===== config.mk =====
export PLATFORM = ihp-sg13g2
export DESIGN_NAME = bram_char_reader
export DESIGN_NICKNAME = d
export VERILOG_FILES = /design/src/rtl/bram_char_reader.sv
export SDC_FILE = /design/constraint.sdc
export NUM_CORES = 1
export LEC_CHECK = 0
export BUFFER_PORTS_ARGS = -buffer_cell sg13g2_buf_2
export CAP_MARGIN = 40
export CORE_ASPECT_RATIO = 1.25
export CORE_MARGIN = 20
export CORE_UTILIZATION = 30
export CTS_BUF_LIST = sg13g2_buf_8
export CTS_CLUSTER_DIAMETER = 200
export DETAILED_ROUTE_END_ITERATION = 10
export GPL_TIMING_DRIVEN = 0
export HOLD_SLACK_MARGIN = 0.06
export PLACE_DENSITY = 0.57
export SLEW_MARGIN = 30
export SYNTH_ARGS = -nofsm -noshare
export SYNTH_HDL_FRONTEND = slang
export SYNTH_SLANG_ARGS = --single-unit
export TNS_END_PERCENT = 1

===== constraint.sdc =====
create_clock -name clk -period 1 [get_ports clk]
set_input_delay 0.1 -clock clk [delete_from_list [all_inputs] [get_ports clk]]
set_output_delay 0.1 -clock clk [all_outputs]
set_load 0.005 [all_outputs]

===== src/rtl/bram_char_reader.sv =====
// -----------------------------------------------------------------------------
// bram_char_reader
//
// Read-side sequencer for the single-port character BRAM (synchronous read,
// one-cycle latency). Each accepted start fetches one MSG_LEN-character frame,
// rotated by a scroll offset, and streams it to the LCD write path over a
// valid/ready handshake. A 2-entry FIFO absorbs the BRAM read latency so that
// back-pressure never drops or duplicates a character.
//
// Ports:
//   clk         system clock, rising edge
//   reset       asynchronous, active-low reset
//   start       one-cycle frame request (ignored while busy)
//   scroll_en   sampled on frame_done; 1 advances the scroll offset by one
//   addr        BRAM read address (captured by the BRAM on the rising edge)
//   rdata       BRAM read data, valid the cycle after the address edge
//   char        character to the LCD driver (FIFO head)
//   char_valid  char holds a valid character
//   char_ready  LCD driver accepts char this cycle
//   line_end    qualifies char: last character of an LCD line
//   frame_done  one-cycle pulse after the last character is accepted
//   busy        frame in progress
// -----------------------------------------------------------------------------
module bram_char_reader #(
  parameter int ADDR_W    = 11,
  parameter int MSG_LEN   = 32,
  parameter int LINE_LEN  = 16,
  parameter int BASE_ADDR = 0
) (
  input  logic              clk,
  input  logic              reset,
  input  logic              start,
  input  logic              scroll_en,
  output logic [ADDR_W-1:0] addr,
  input  logic [7:0]        rdata,
  output logic [7:0]        char,
  output logic              char_valid,
  input  logic              char_ready,
  output logic              line_end,
  output logic              frame_done,
  output logic              busy
);

  localparam int OFS_W = (MSG_LEN > 1) ? $clog2(MSG_LEN) : 1;
  // One extra bit so idx can hold MSG_LEN itself ("all reads issued").
  localparam int IDX_W = OFS_W + 1;

  localparam logic [ADDR_W-1:0] BASE      = ADDR_W'(BASE_ADDR);
  localparam logic [IDX_W-1:0]  MSG_END   = IDX_W'(MSG_LEN);
  localparam logic [IDX_W-1:0]  LAST_IDX  = IDX_W'(MSG_LEN - 1);
  localparam logic [IDX_W-1:0]  LINE_MOD  = IDX_W'(LINE_LEN);
  localparam logic [IDX_W-1:0]  LINE_LAST = IDX_W'(LINE_LEN - 1);

  typedef enum logic [1:0] {
    IDLE  = 2'd0,
    FETCH = 2'd1,
    DRAIN = 2'd2
  } state_t;

  state_t state;
  state_t state_next;

  // Frame position and scroll offset
  logic [IDX_W-1:0]  idx;
  logic [OFS_W-1:0]  offset;
  logic [OFS_W-1:0]  ofs_sum;
  logic [ADDR_W-1:0] addr_hold;
  logic [ADDR_W-1:0] rd_addr;

  // Outstanding BRAM read and its line_end tag
  logic pending;
  logic pending_le;

  // 2-entry FIFO
  logic [7:0] fifo_data [2];
  logic       fifo_le   [2];
  logic       rd_ptr;
  logic       wr_ptr;
  logic [1:0] count;

  // Control
  logic       pop;
  logic       issue;
  logic       clear_idx;
  logic       issue_le;
  logic [2:0] load;

  // ---------------------------------------------------------------------------
  // Address generation: the rotation wraps inside the frame (OFS_W-bit add),
  // the BRAM address add wraps at ADDR_W bits.
  // ---------------------------------------------------------------------------
  assign ofs_sum  = idx[OFS_W-1:0] + offset;
  assign rd_addr  = BASE + ADDR_W'(ofs_sum);
  assign issue_le = ((idx % LINE_MOD) == LINE_LAST);

  // The BRAM captures addr on the edge that ends the issuing cycle, so the new
  // address is presented combinationally while a read is issued; otherwise the
  // last issued address is held.
  assign addr = issue ? rd_addr : addr_hold;

  // ---------------------------------------------------------------------------
  // FIFO head drives the output side.
  // ---------------------------------------------------------------------------
  assign char_valid = (count != 2'd0);
  assign char       = fifo_data[rd_ptr];
  assign line_end   = char_valid & fifo_le[rd_ptr];
  assign pop        = char_valid & char_ready;

  // Occupancy once this cycle's pop has happened plus the read in flight. A new
  // read lands one cycle after issue, so it must still find a free slot; using
  // the post-pop occupancy keeps one character per cycle with char_ready high.
  assign load = {1'b0, count} + {2'b00, pending} - {2'b00, pop};

  // ---------------------------------------------------------------------------
  // FSM: state register
  // ---------------------------------------------------------------------------
  always_ff @(posedge clk or negedge reset) begin
    if (!reset) begin
      state <= IDLE;
    end else begin
      state <= state_next;
    end
  end

  // ---------------------------------------------------------------------------
  // FSM: next state and outputs
  // ---------------------------------------------------------------------------
  always_comb begin
    state_next = state;
    issue      = 1'b0;
    clear_idx  = 1'b0;
    frame_done = 1'b0;
    busy       = 1'b1;

    case (state)
      IDLE: begin
        busy = 1'b0;
        if (start) begin
          clear_idx  = 1'b1;
          state_next = FETCH;
        end
      end

      FETCH: begin
        if ((idx < MSG_END) && (load < 3'd2)) begin
          issue = 1'b1;
          if (idx == LAST_IDX) begin
            state_next = DRAIN;
          end
        end
      end

      DRAIN: begin
        // Buffer empty and nothing in flight: the last character has been
        // accepted on the previous edge.
        if ((count == 2'd0) && !pending) begin
          frame_done = 1'b1;
          state_next = IDLE;
        end
      end

      default: begin
        state_next = IDLE;
      end
    endcase
  end

  // ---------------------------------------------------------------------------
  // Frame position, held address, scroll offset
  // ---------------------------------------------------------------------------
  always_ff @(posedge clk or negedge reset) begin
    if (!reset) begin
      idx       <= '0;
      addr_hold <= BASE;
      offset    <= '0;
    end else begin
      if (clear_idx) begin
        idx <= '0;
      end else if (issue) begin
        idx <= idx + IDX_W'(1);
      end

      if (issue) begin
        addr_hold <= rd_addr;
      end

      // Power-of-two frame length: the OFS_W-bit add wraps MSG_LEN-1 to 0.
      if (frame_done && scroll_en) begin
        offset <= offset + OFS_W'(1);
      end
    end
  end

  // ---------------------------------------------------------------------------
  // Read in flight: rdata becomes valid the cycle after issue.
  // ---------------------------------------------------------------------------
  always_ff @(posedge clk or negedge reset) begin
    if (!reset) begin
      pending    <= 1'b0;
      pending_le <= 1'b0;
    end else begin
      pending <= issue;
      if (issue) begin
        pending_le <= issue_le;
      end
    end
  end

  // ---------------------------------------------------------------------------
  // 2-entry FIFO. Write and pop in the same cycle leave occupancy unchanged.
  // ---------------------------------------------------------------------------
  always_ff @(posedge clk or negedge reset) begin
    if (!reset) begin
      for (int i = 0; i < 2; i++) begin
        fifo_data[i] <= '0;
        fifo_le[i]   <= 1'b0;
      end
      rd_ptr <= 1'b0;
      wr_ptr <= 1'b0;
      count  <= 2'd0;
    end else begin
      if (pending) begin
        fifo_data[wr_ptr] <= rdata;
        fifo_le[wr_ptr]   <= pending_le;
        wr_ptr            <= ~wr_ptr;
      end
      if (pop) begin
        rd_ptr <= ~rd_ptr;
      end
      count <= count + {1'b0, pending} - {1'b0, pop};
    end
  end

endmodule


Word-level counts from Yosys, hierarchy flattened. Index checks and enable logic that the tools add are counted.

Bitwise operators: 6. Add/subtract/negate cells: 7. Order comparisons: 5. Multiplexer cells: 27. Shift operators: 0. Multipliers: 0. Divide/modulo/power cells: 0. Reduce and logical (&&, ||, !) cells: 10. Eq/ne operators: 8.

Operators by type and width (count): $mux 8 (4); $bwmux 16 (1); $mux 6 (2); $mux 1 (11); $mux 11 (1); $demux 8 s1 (1); $mux 2 (4); $ne 2x2->1 const B (4); $add 6x1->6 const B (1); $eq 6x5->1 const B (1); $lt 6x6->1 const B (1); $pmux 2 s3 (1); $add 5x1->5 const B (1); $add 5x5->5 (1); $eq 4x4->1 const B (1); $ge 2x2->1 const B (2); $logic_and 1x1->1 (4); $logic_not 2->1 (2); $not 1->2 (2); $reduce_and 4->1 (1); $reduce_bool 2->1 (2); $add 2x1->3 (1); $lt 3x2->1 const B (1); $sub 3x1->3 (1); other kinds (10) (12).

Word-level logic and storage cells: 76. Latch bits: 0. ROM bits: 0. Register bits after elaboration: 48. Input bits: 13. RAM bits: 0. Memories kept: 0.

Logic depth before layout (Yosys ltp). Gate-level depths: netlist of the first run.

Word-level depth: 9. Mapped depth: 7.

Worst setup path after synthesis of the first run. No wires, ideal clock.

Kind: reg-to-reg. From: register pending. To: register addr_hold[0]. Setup time: 0.143 ns. Stages on the path, launching flop included: 8. Path buffers: 3. Slack: -0.047 ns. Data arrival time: 0.905 ns. Data required time: 0.857 ns. Clock period less this slack: 1.047 ns. Cells stage by stage: dfrbpq_1 -> buf_8 -> nand2b_1 -> a21o_1 -> a21o_2 -> buf_8 -> buf_8 -> o21ai_1.

Word-level cells in the longest chain between the ends: 7.

RTL lines: start, declared (RTL line 71) `logic pending;`; start signal, assigned (RTL line 202) `pending <= issue;`; $add 2x1->3 (RTL line 112) `assign load = {1'b0, count} + {2'b00, pending} - {2'b00, pop};`; $sub 3x1->3 (RTL line 112); $lt 3x2->1 (RTL line 145) `if ((idx < MSG_END) && (load < 3'd2)) begin`; $logic_and 1x1->1 (RTL line 145); $mux 1 (RTL line 145); $mux 1 (RTL line 135) `case (state)`; $mux 11; via addr[0] (RTL line 34) `output logic [ADDR_W-1:0] addr,`; end signal, assigned (RTL line 184) `addr_hold <= rd_addr;`; end, declared (RTL line 67) `logic [ADDR_W-1:0] addr_hold;`.

The timed path passes the listed nets, and every way through them passes these cells. A chain may end at the register's enable or synchronous reset.

==> results of run 1 <==
[through the flow]
step                      utilization  setup slack [ns]  setup TNS, ns  power (uW)  hold WS, ns
final                           0.383            -0.389          -6.28        7790       0.0813
after global routing            0.383            -0.474          -8.42        8200        0.105
after CTS                       0.381            -0.462          -7.37        7850       0.0790
after detailed placement        0.348            -0.777         -21.29        6170        0.256
after global placement          0.340            -0.191          -3.42        6040        0.262
after floorplan                     -           -0.0470         -0.271        5370        0.182
[worst paths after layout]
path                               from       endpoint  slack, ns  cells after the start
min in group asynchronous         reset     pending_le       0.31                      2
max in group asynchronous         reset  fifo_data[11]       0.15                      4
hold reg to reg            addr_hold[8]   addr_hold[8]       0.27                      1
setup / recovery               state[1]        addr[5]      -0.39                     10
setup reg to reg               state[1]   addr_hold[1]      -0.22                      9
hold / removal                    start         idx[5]       0.08                      2
[registers in the layout (all words and copies together), names as in the netlist, 2 cells and up]
signal     count
addr_hold     11
count          2
fifo_data     16
fifo_le        2
idx            6
offset         5
state          2
[worst register-to-register path, stage by stage (launching register included)]
cell,delay [ns]
dfrbpq_2,0.19
nand2b_2,0.14
nand2b_1,0.12
a21o_2,0.15
buf_8,0.08
buf_16,0.07
buf_16,0.07
buf_16,0.07
o21ai_1,0.11
buf_1,0.10
[layout make-up]
cell class / instances / area share
timing repair buffer: 64 / 0.132
clock buffer: 9 / 0.0430
multi-input combinational: 130 / 0.314
buffer: 6 / 0.0239
inverter: 7 / 0.00846
sequential: 48 / 0.478
[kinds of logic after synthesis]
logic type,count (synthesis)
flops,48
buf+inv,14
simple gates,60
mux,26
xor+xnor,16
compound gates,28
[power by group]
part / total (uW) / internal (uW) / switching [uW]
logic: 2890 / 1770 / 1110
clock network: 1120 / 661 / 462
registers: 3780 / 3520 / 262
[per-layer routing]
metal   vias up  global-route usage  routed length [um]
Metal1      847                   -                   -
Metal2      715               0.111                3940
Metal3       34              0.0597                2860
Metal4        2                   0                 207
Metal5        -                   0                   2
[layout by cell type, fill, tap and decap left out, types with 3 or more instances in the layout]
cell / Yosys / final
nor2b_1: 3 / 3
nand2b_1: 7 / 6
xnor2_1: 12 / 12
nor2_1: 8 / 8
xor2_1: 4 / 4
and2_1: 8 / 7
buf_1: 3 / 24
mux2_1: 26 / 26
buf_8: 4 / 13
buf_16: 0 / 3
o21ai_1: 12 / 12
inv_1: 5 / 5
nand3_1: 5 / 5
nand2_1: 16 / 16
a21oi_1: 8 / 6
buf_2: 0 / 37
dfrbpq_2: 0 / 4
a21o_1: 3 / 3
dfrbpq_1: 48 / 44
[repair_timing]
item | in CTS | in global routing
setup buffers | 9 | 7
pin swaps | 11 | 7
gates resized for setup | 23 | 7
endpoints found under the setup margin | 60 | 59
==> reports/results.tsv, run 1 <==
metric	value	unit
final_cells	264	
clock-sinks	48	
start_util	0.314	
drcViolationCount	0	
synthToLayoutAreaGrowth	22.0	%
antenna_found_initial	0	
crit_chain	nand2b_2 > nand2b_1 > a21o_2 > buf_8 > buf_16 > buf_16 > buf_16 > buf_1 > and2_1 > buf_2	
rsz0062_at_grt	true	
maxSlewHeadroom	0.904	
violations	setup timing	
max_freq	0.720	GHz
critical_path_required	0.90	ns
clockBufferDepth	2	
cp_data_arrival_time	1.29	ns
multi_input_area	1550	sq um
drtPass1Iterations	4	
hold_class	in -> reg	
yosysMostFrequentCell	dfrbpq_1	
grt-ovfl-total	0	
max_cap_violations	0	
final-max-slew-violation-count	0	
nets	279	
syn-num-nets	205	
critical_path.slowest_cell	dfrbpq_2	
htree_levels	3	
synth.yosys.seq_area_share	0.582	
drtIter0Drc	78	
seq_area	2360	sq um
dieWidth	144	um
drv_fanout	0	
critPathKind	reg -> out	
synth-simple-area-share	0.134	
outcome	finished with violations	
core-area	12900	sq um
worst_slack	-0.389	ns
ys_seq_elements	48	
num_rows	33	
setup_viol	31	
cp-end-kind	output pin	
synthCells	192	
place.gp.congestion	0.465	
numPortBuffers	35	
insertion_delay	0.17	ns
cts_tree	built	
muxShareOfSynthArea	0.117	
synth_flop_cell	dfrbpq_1	
worst_setup_path_start_kind	flop	
drt-vias-per-instance	6.05	
wl	7010	um
hold_viol	0	
io_pins	36	
synth_compound_area_frac	0.0705	
taps	0	
synthesis.area	4040	sq um
die_area	24400	sq um
tightest_slew	0.241	ns
synth_xor_area_frac	0.0575	
hpwl	5110	um
dpl_cell_area	4480	sq um
cts-root-buf	buf_8	
synth_comb_area_leader	simple AND/OR/NAND/NOR gates	
fillerInstances	817	
powerDensity	1580	nW/um^2
ys_types	29	
wl_per_cell	26.6	um
synth.avg_cell_area	21.0	sq um
yosysTopAreaCellShare	0.582	
ys_warn_count	1	
fin_crit	1.39	ns
ys_top_cells_by_count	dfrbpq_1 (48), mux2_1 (26), nand2_1 (16)	
synth_area_leader_cell	dfrbpq_1	
power_leakage	0.524	uW
final_antenna_net_count	0	
die_h	170	um
drive_above_1_share	0.258	
grt_pass1_wl	10900	um
critPathBufInv	6	
grt_max_degree	9	
grt_pass1_vias	1647	
synth.area.top_cells	dfrbpq_1 (58%), mux2_1 (12%), xnor2_1 (4.3%)	
fin_crit_sh	1.39	
critPathMostFrequentCell	buf_16	
cp_top_family	buffers and inverters	
antennaDiodeCount	0	
skew	0.00200	ns
slowest_delay	0.19	ns
irDropWorstVdd	0.0113	V
path_max_fanout	6	
final_cell_area	4930	sq um
clk_pin_slew	0.03	ns
place_inst	241	
numCtsBuffers	9	
vias	1598	
hold_buffers	0	
grt_use_total	0.0412	
Power figures use the tool's default switching activity.
==> inputs of run 2 (changes only) <==
--- a/config.mk
+++ b/config.mk
@@ -9,13 +9,12 @@
 export CAP_MARGIN = 40
 export CORE_ASPECT_RATIO = 1.25
 export CORE_MARGIN = 20
-export CORE_UTILIZATION = 30
+export CORE_UTILIZATION = 45
 export CTS_BUF_LIST = sg13g2_buf_8
 export CTS_CLUSTER_DIAMETER = 200
 export DETAILED_ROUTE_END_ITERATION = 10
-export GPL_TIMING_DRIVEN = 0
 export HOLD_SLACK_MARGIN = 0.06
-export PLACE_DENSITY = 0.57
+export PLACE_DENSITY = 0.77
 export SLEW_MARGIN = 30
 export SYNTH_ARGS = -nofsm -noshare
 export SYNTH_HDL_FRONTEND = slang
==> reports/results.tsv, run 2 (synthesized netlist as in run 1, its figures left out) <==
metric	value	unit	change
numCtsBuffers	9		unchanged
die_h	146	um	-14%
critical_path_required	0.90	ns	about the same
final_antenna_net_count	0		unchanged
drtIter0Drc	63		-19%
max_cap_violations	0		unchanged
setup_viol	19		-39%
cp_data_arrival_time	1.09	ns	-0.20 ns
final_cell_mix	dfrbpq_1 (42), buf_2 (41), buf_1 (37)		
powerDensity	1500	nW/um^2	-4.9%
numPortBuffers	35		unchanged
fin_crit	1.19	ns	-0.197 ns
irDropWorstVdd	0.0173	V	+52%
die_area	18200	sq um	-25%
clock-sinks	48		unchanged
largest_register_ffs	16		unchanged
drtPass1Iterations	4		unchanged
outcome	finished with violations		
clockBufferDepth	2		unchanged
cp-end-kind	output pin		
maxSlewHeadroom	0.916		+0.0120
critPathBufInv	2		-4
htree_levels	3		unchanged
antennaDiodeCount	0		unchanged
slowest_delay	0.19	ns	about the same
grt-ovfl-total	0		unchanged
total_power	7420	uW	-4.8%
power_leakage	0.263	uW	-50%
wl	6530	um	-7.0%
final_cell_area	4940	sq um	+0.11%
crit_chain	nand2b_1 > a21o_1 > a21o_2 > buf_8 > o21ai_1 > buf_2		
grt_max_degree	9		unchanged
critPathKind	reg -> out		
synthToLayoutAreaGrowth	22.2	%	
final-max-slew-violation-count	0		unchanged
max_freq	0.839	GHz	+17%
cts_tree	built		
worst_setup_path_start_kind	flop		
top_register	fifo_data		
dpl_cell_area	4580	sq um	+2.3%
grt_pass1_wl	10500	um	-4.1%
dieWidth	125	um	-13%
drive_above_1_share	0.251		-0.00668
drcViolationCount	0		unchanged
insertion_delay	0.17	ns	about the same
wl_per_cell	23.4	um	-12%
cp_top_family	compound AO/OA/AOI/OAI gates		
hpwl	5090	um	-0.30%
skew	0.00177	ns	-0.000233 ns
cts-root-buf	buf_8		
grt_pass1_vias	1686		+2.4%
rsz0062_at_grt	true		
antenna_found_initial	0		unchanged
io_pins	36		unchanged
core-area	8620	sq um	-33%
place_worst_setup_slack	-0.0207	ns	+0.756 ns
drv_fanout	0		unchanged
place.gp.congestion	0.498		+7.0%
violations	setup timing		
drt-vias-per-instance	5.67		-6.4%
finalSetupTns	-2.14	ns	+4.14 ns
hold_class	in -> reg		
path_max_fanout	5		-1
critical_path.slowest_cell	dfrbpq_2		
grt_use_total	0.0523		+0.0110
worst_slack	-0.192	ns	+0.197 ns
nets	294		+5.4%
taps	0		unchanged
hold_viol	0		unchanged
reg_top3	fifo_data: 16 flops, addr_hold: 11 flops, idx: 6 flops		
final_common_cell	dfrbpq_1		
clk_pin_slew	0.03	ns	about the same
tightest_slew	0.211	ns	-0.0301 ns
num_rows	27		-18%
fin_crit_sh	1.19		-0.197
vias	1581		-1.1%
start_util	0.469		+0.155
fin_util	0.573		+0.190
fillerInstances	457		-44%
-- run 2: through the flow --
step,hold WS (ns),cells
floorplan,0.182,192
global placement,0.252,261
detailed placement,0.258,261
CTS,0.0753,276
global route,0.0766,279
finish,0.0794,279
-- run 2: cell type report --
| class | count | area [sq um] | area share |
|---|---|---|---|
| Inverter | 7 | 41.7 | 0.00845 |
| Clock buffer | 9 | 212 | 0.0430 |
| Timing Repair Buffer | 85 | 778 | 0.158 |
| Sequential cell | 48 | 2360 | 0.479 |
| Multi-Input combinational cell | 130 | 1540 | 0.312 |
-- run 2: where the power goes --
part	switching, uW	internal [uW]
Sequential	234	3530
Combinational	1050	1500
Clock	447	661
Total	1730	5680
-- run 2: worst paths after layout --
| check | from | endpoint | slack [ns] | cells after the start |
|---|---|---|---|---|
| max | pending | addr[2] | -0.19 | 6 |
| min | start | idx[5] | 0.08 | 2 |
| max reg2reg | pending | addr_hold[2] | -0.08 | 7 |
| min reg2reg | addr_hold[7] | addr_hold[7] | 0.27 | 1 |
| max in group asynchronous | reset | fifo_data[11] | 0.47 | 3 |
| min in group asynchronous | reset | idx[0] | 0.14 | 1 |
-- run 2: timing repair --
action                     in CTS  in global routing
gates resized for setup         8                  8
setup buffers                   6                  3
setup endpoints to repair      15                 26
hold buffers                    0                  0
pin swaps                      14                 15
-- run 2: metal layers --
metal   up-vias  GRT usage  part of all wire  wire (um)
Metal1      869          -                 -          -
Metal2      688      0.144              0.59       3830
Metal3       24     0.0740              0.40       2580
Metal4        0          0             0.018        120
Metal5        -          0                 0          0
==> inputs of run 3 (changes only) <==
--- a/config.mk
+++ b/config.mk
@@ -10,7 +10,7 @@
 export CORE_ASPECT_RATIO = 1.25
 export CORE_MARGIN = 20
 export CORE_UTILIZATION = 45
-export CTS_BUF_LIST = sg13g2_buf_8
+export CTS_BUF_LIST = sg13g2_buf_4 sg13g2_buf_8
 export CTS_CLUSTER_DIAMETER = 200
 export DETAILED_ROUTE_END_ITERATION = 10
 export HOLD_SLACK_MARGIN = 0.06
==> reports/results.tsv, run 3 (synthesized netlist as in run 1, its figures left out) <==
metric	value	unit	change
insertion_delay	0.23	ns	+0.06 ns
place.gp.congestion	0.498		unchanged
fin_crit	1.25	ns	+0.0620 ns
reg2reg_from	pending		
dieWidth	125	um	unchanged
slowest_delay	0.20	ns	about the same
maxSlewHeadroom	0.917		+0.00163
nets	298		+1.4%
crit_chain	nand2b_1 > a21o_1 > a21o_2 > buf_1 > nand2_1 > nand3_1 > buf_2		
final_common_cell	dfrbpq_1		
drcViolationCount	0		unchanged
hold_class	in -> reg		
whs	0.0725	ns	-0.00692 ns
skew	0.00466	ns	+0.00289 ns
grt_use_total	0.0516		-0.000666
final_antenna_net_count	0		unchanged
rsz0062_at_grt	true		
hpwl	5090	um	unchanged
max_freq	0.797	GHz	-4.9%
outcome	finished with violations		
largest_register_ffs	16		unchanged
cts-root-buf	buf_4		
die_area	18200	sq um	unchanged
setup_viol	20		+1
drv_fanout	0		unchanged
antennaDiodeCount	0		unchanged
taps	0		unchanged
final_cell_area	4950	sq um	+0.22%
clk_pin_slew	0.05	ns	+0.02 ns
cp_top_family	compound AO/OA/AOI/OAI gates		
critical_path.slowest_cell	dfrbpq_2		
wl	6570	um	+0.69%
drt-vias-per-instance	5.81		+2.5%
drive_above_1_share	0.226		-0.0247
rrSetupSlack	-0.08	ns	about the same
grt_pass1_vias	1702		+0.95%
wl_per_cell	23.2	um	-0.73%
critical_path_required	0.90	ns	about the same
grt_max_degree	9		unchanged
num_rows	27		unchanged
die_h	146	um	unchanged
tightest_slew	0.207	ns	-0.00409 ns
powerDensity	1420	nW/um^2	-5.4%
worst_slack	-0.254	ns	-0.0620 ns
io_pins	36		unchanged
reg2reg_depth	7		unchanged
clockBufferDepth	2		unchanged
cp_data_arrival_time	1.15	ns	+0.06 ns
power_leakage	0.262	uW	-0.58%
antenna_found_initial	0		unchanged
grt-ovfl-total	0		unchanged
grt_pass1_wl	10400	um	-0.21%
hold_path_depth	2		unchanged
core-area	8620	sq um	unchanged
vias	1644		+4.0%
cp-end-kind	output pin		
cts_tree	built		
clock-sinks	48		unchanged
min_to	fifo_data[1]		
drtIter0Drc	68		+7.9%
irDropWorstVdd	0.00884	V	-49%
drtPass1Iterations	4		unchanged
critPathBufInv	2		unchanged
critPathKind	reg -> out		
hold_viol	0		unchanged
final-max-slew-violation-count	0		unchanged
max_cap_violations	0		unchanged
worstSetupPathDepth	7		+1
hp-start	rdata[1]		
r2r_end	addr_hold[2]		
final_cell_mix	dfrbpq_1 (45), buf_2 (38), buf_1 (36)		
fin_crit_sh	1.25		+0.0620
htree_levels	3		unchanged
worst_setup_path_start_kind	flop		
numCtsBuffers	9		unchanged
dpl_cell_area	4580	sq um	unchanged
path_max_fanout	5		unchanged
top_register	fifo_data		
start_util	0.469		unchanged
synthToLayoutAreaGrowth	22.5	%	
violations	setup timing		
numPortBuffers	35		unchanged
reg_top3	fifo_data: 16 flops, addr_hold: 11 flops, idx: 6 flops		
[run 3: per-stage QoR]
step                total power (uW)   util   TNS, ns  setup WS [ns]  instances
global placement                6010  0.532  -0.00367       -0.00367        261
global route                    7390  0.574     -4.46         -0.352        283
CTS                             7010  0.562     -2.66         -0.247        277
detailed placement              6060  0.532   -0.0650        -0.0207        261
floorplan                       5370      -    -0.271        -0.0470        192
finish                          7030  0.574     -2.83         -0.254        283
[run 3: cell type report]
cell class                      count  area [sq um]
Clock buffer                        9           131
Fill cell                         456          3670
Inverter                            7          41.7
Multi-Input combinational cell    130          1540
Sequential cell                    48          2360
Timing Repair Buffer               89           882
[run 3: timing repair]
| action | CTS | global route |
|---|---|---|
| gates cloned | 0 | 0 |
| hold buffers | 2 | 5 |
| gates resized for setup | 9 | 3 |
| endpoints found under the setup margin | 24 | 36 |
| setup buffers | 5 | 1 |
| endpoints found under the hold margin | 2 | 8 |
| pin swaps | 15 | 10 |
[run 3: layer usage]
layer,up-vias,routed length [um],global-route usage
Metal5,-,1,0
Metal2,732,3840,0.141
Metal1,881,-,-
Metal4,2,80,0
Metal3,29,2650,0.0740
[run 3: power breakdown]
part	switching (uW)	total (uW)	internal (uW)
clock	381	712	330
sequential	243	3760	3510
combinational	1060	2570	1510
[run 3: worst max path at each step]
stage	slack [ns]	end	from
after floorplan	-0.05	addr_hold[0]	pending
after global placement	-0.004	idx[1]	state[1]
after detailed placement	-0.02	idx[5]	idx[1]
after CTS	-0.25	addr[2]	pending
after global routing	-0.35	addr[4]	pending
final	-0.25	addr[4]	pending
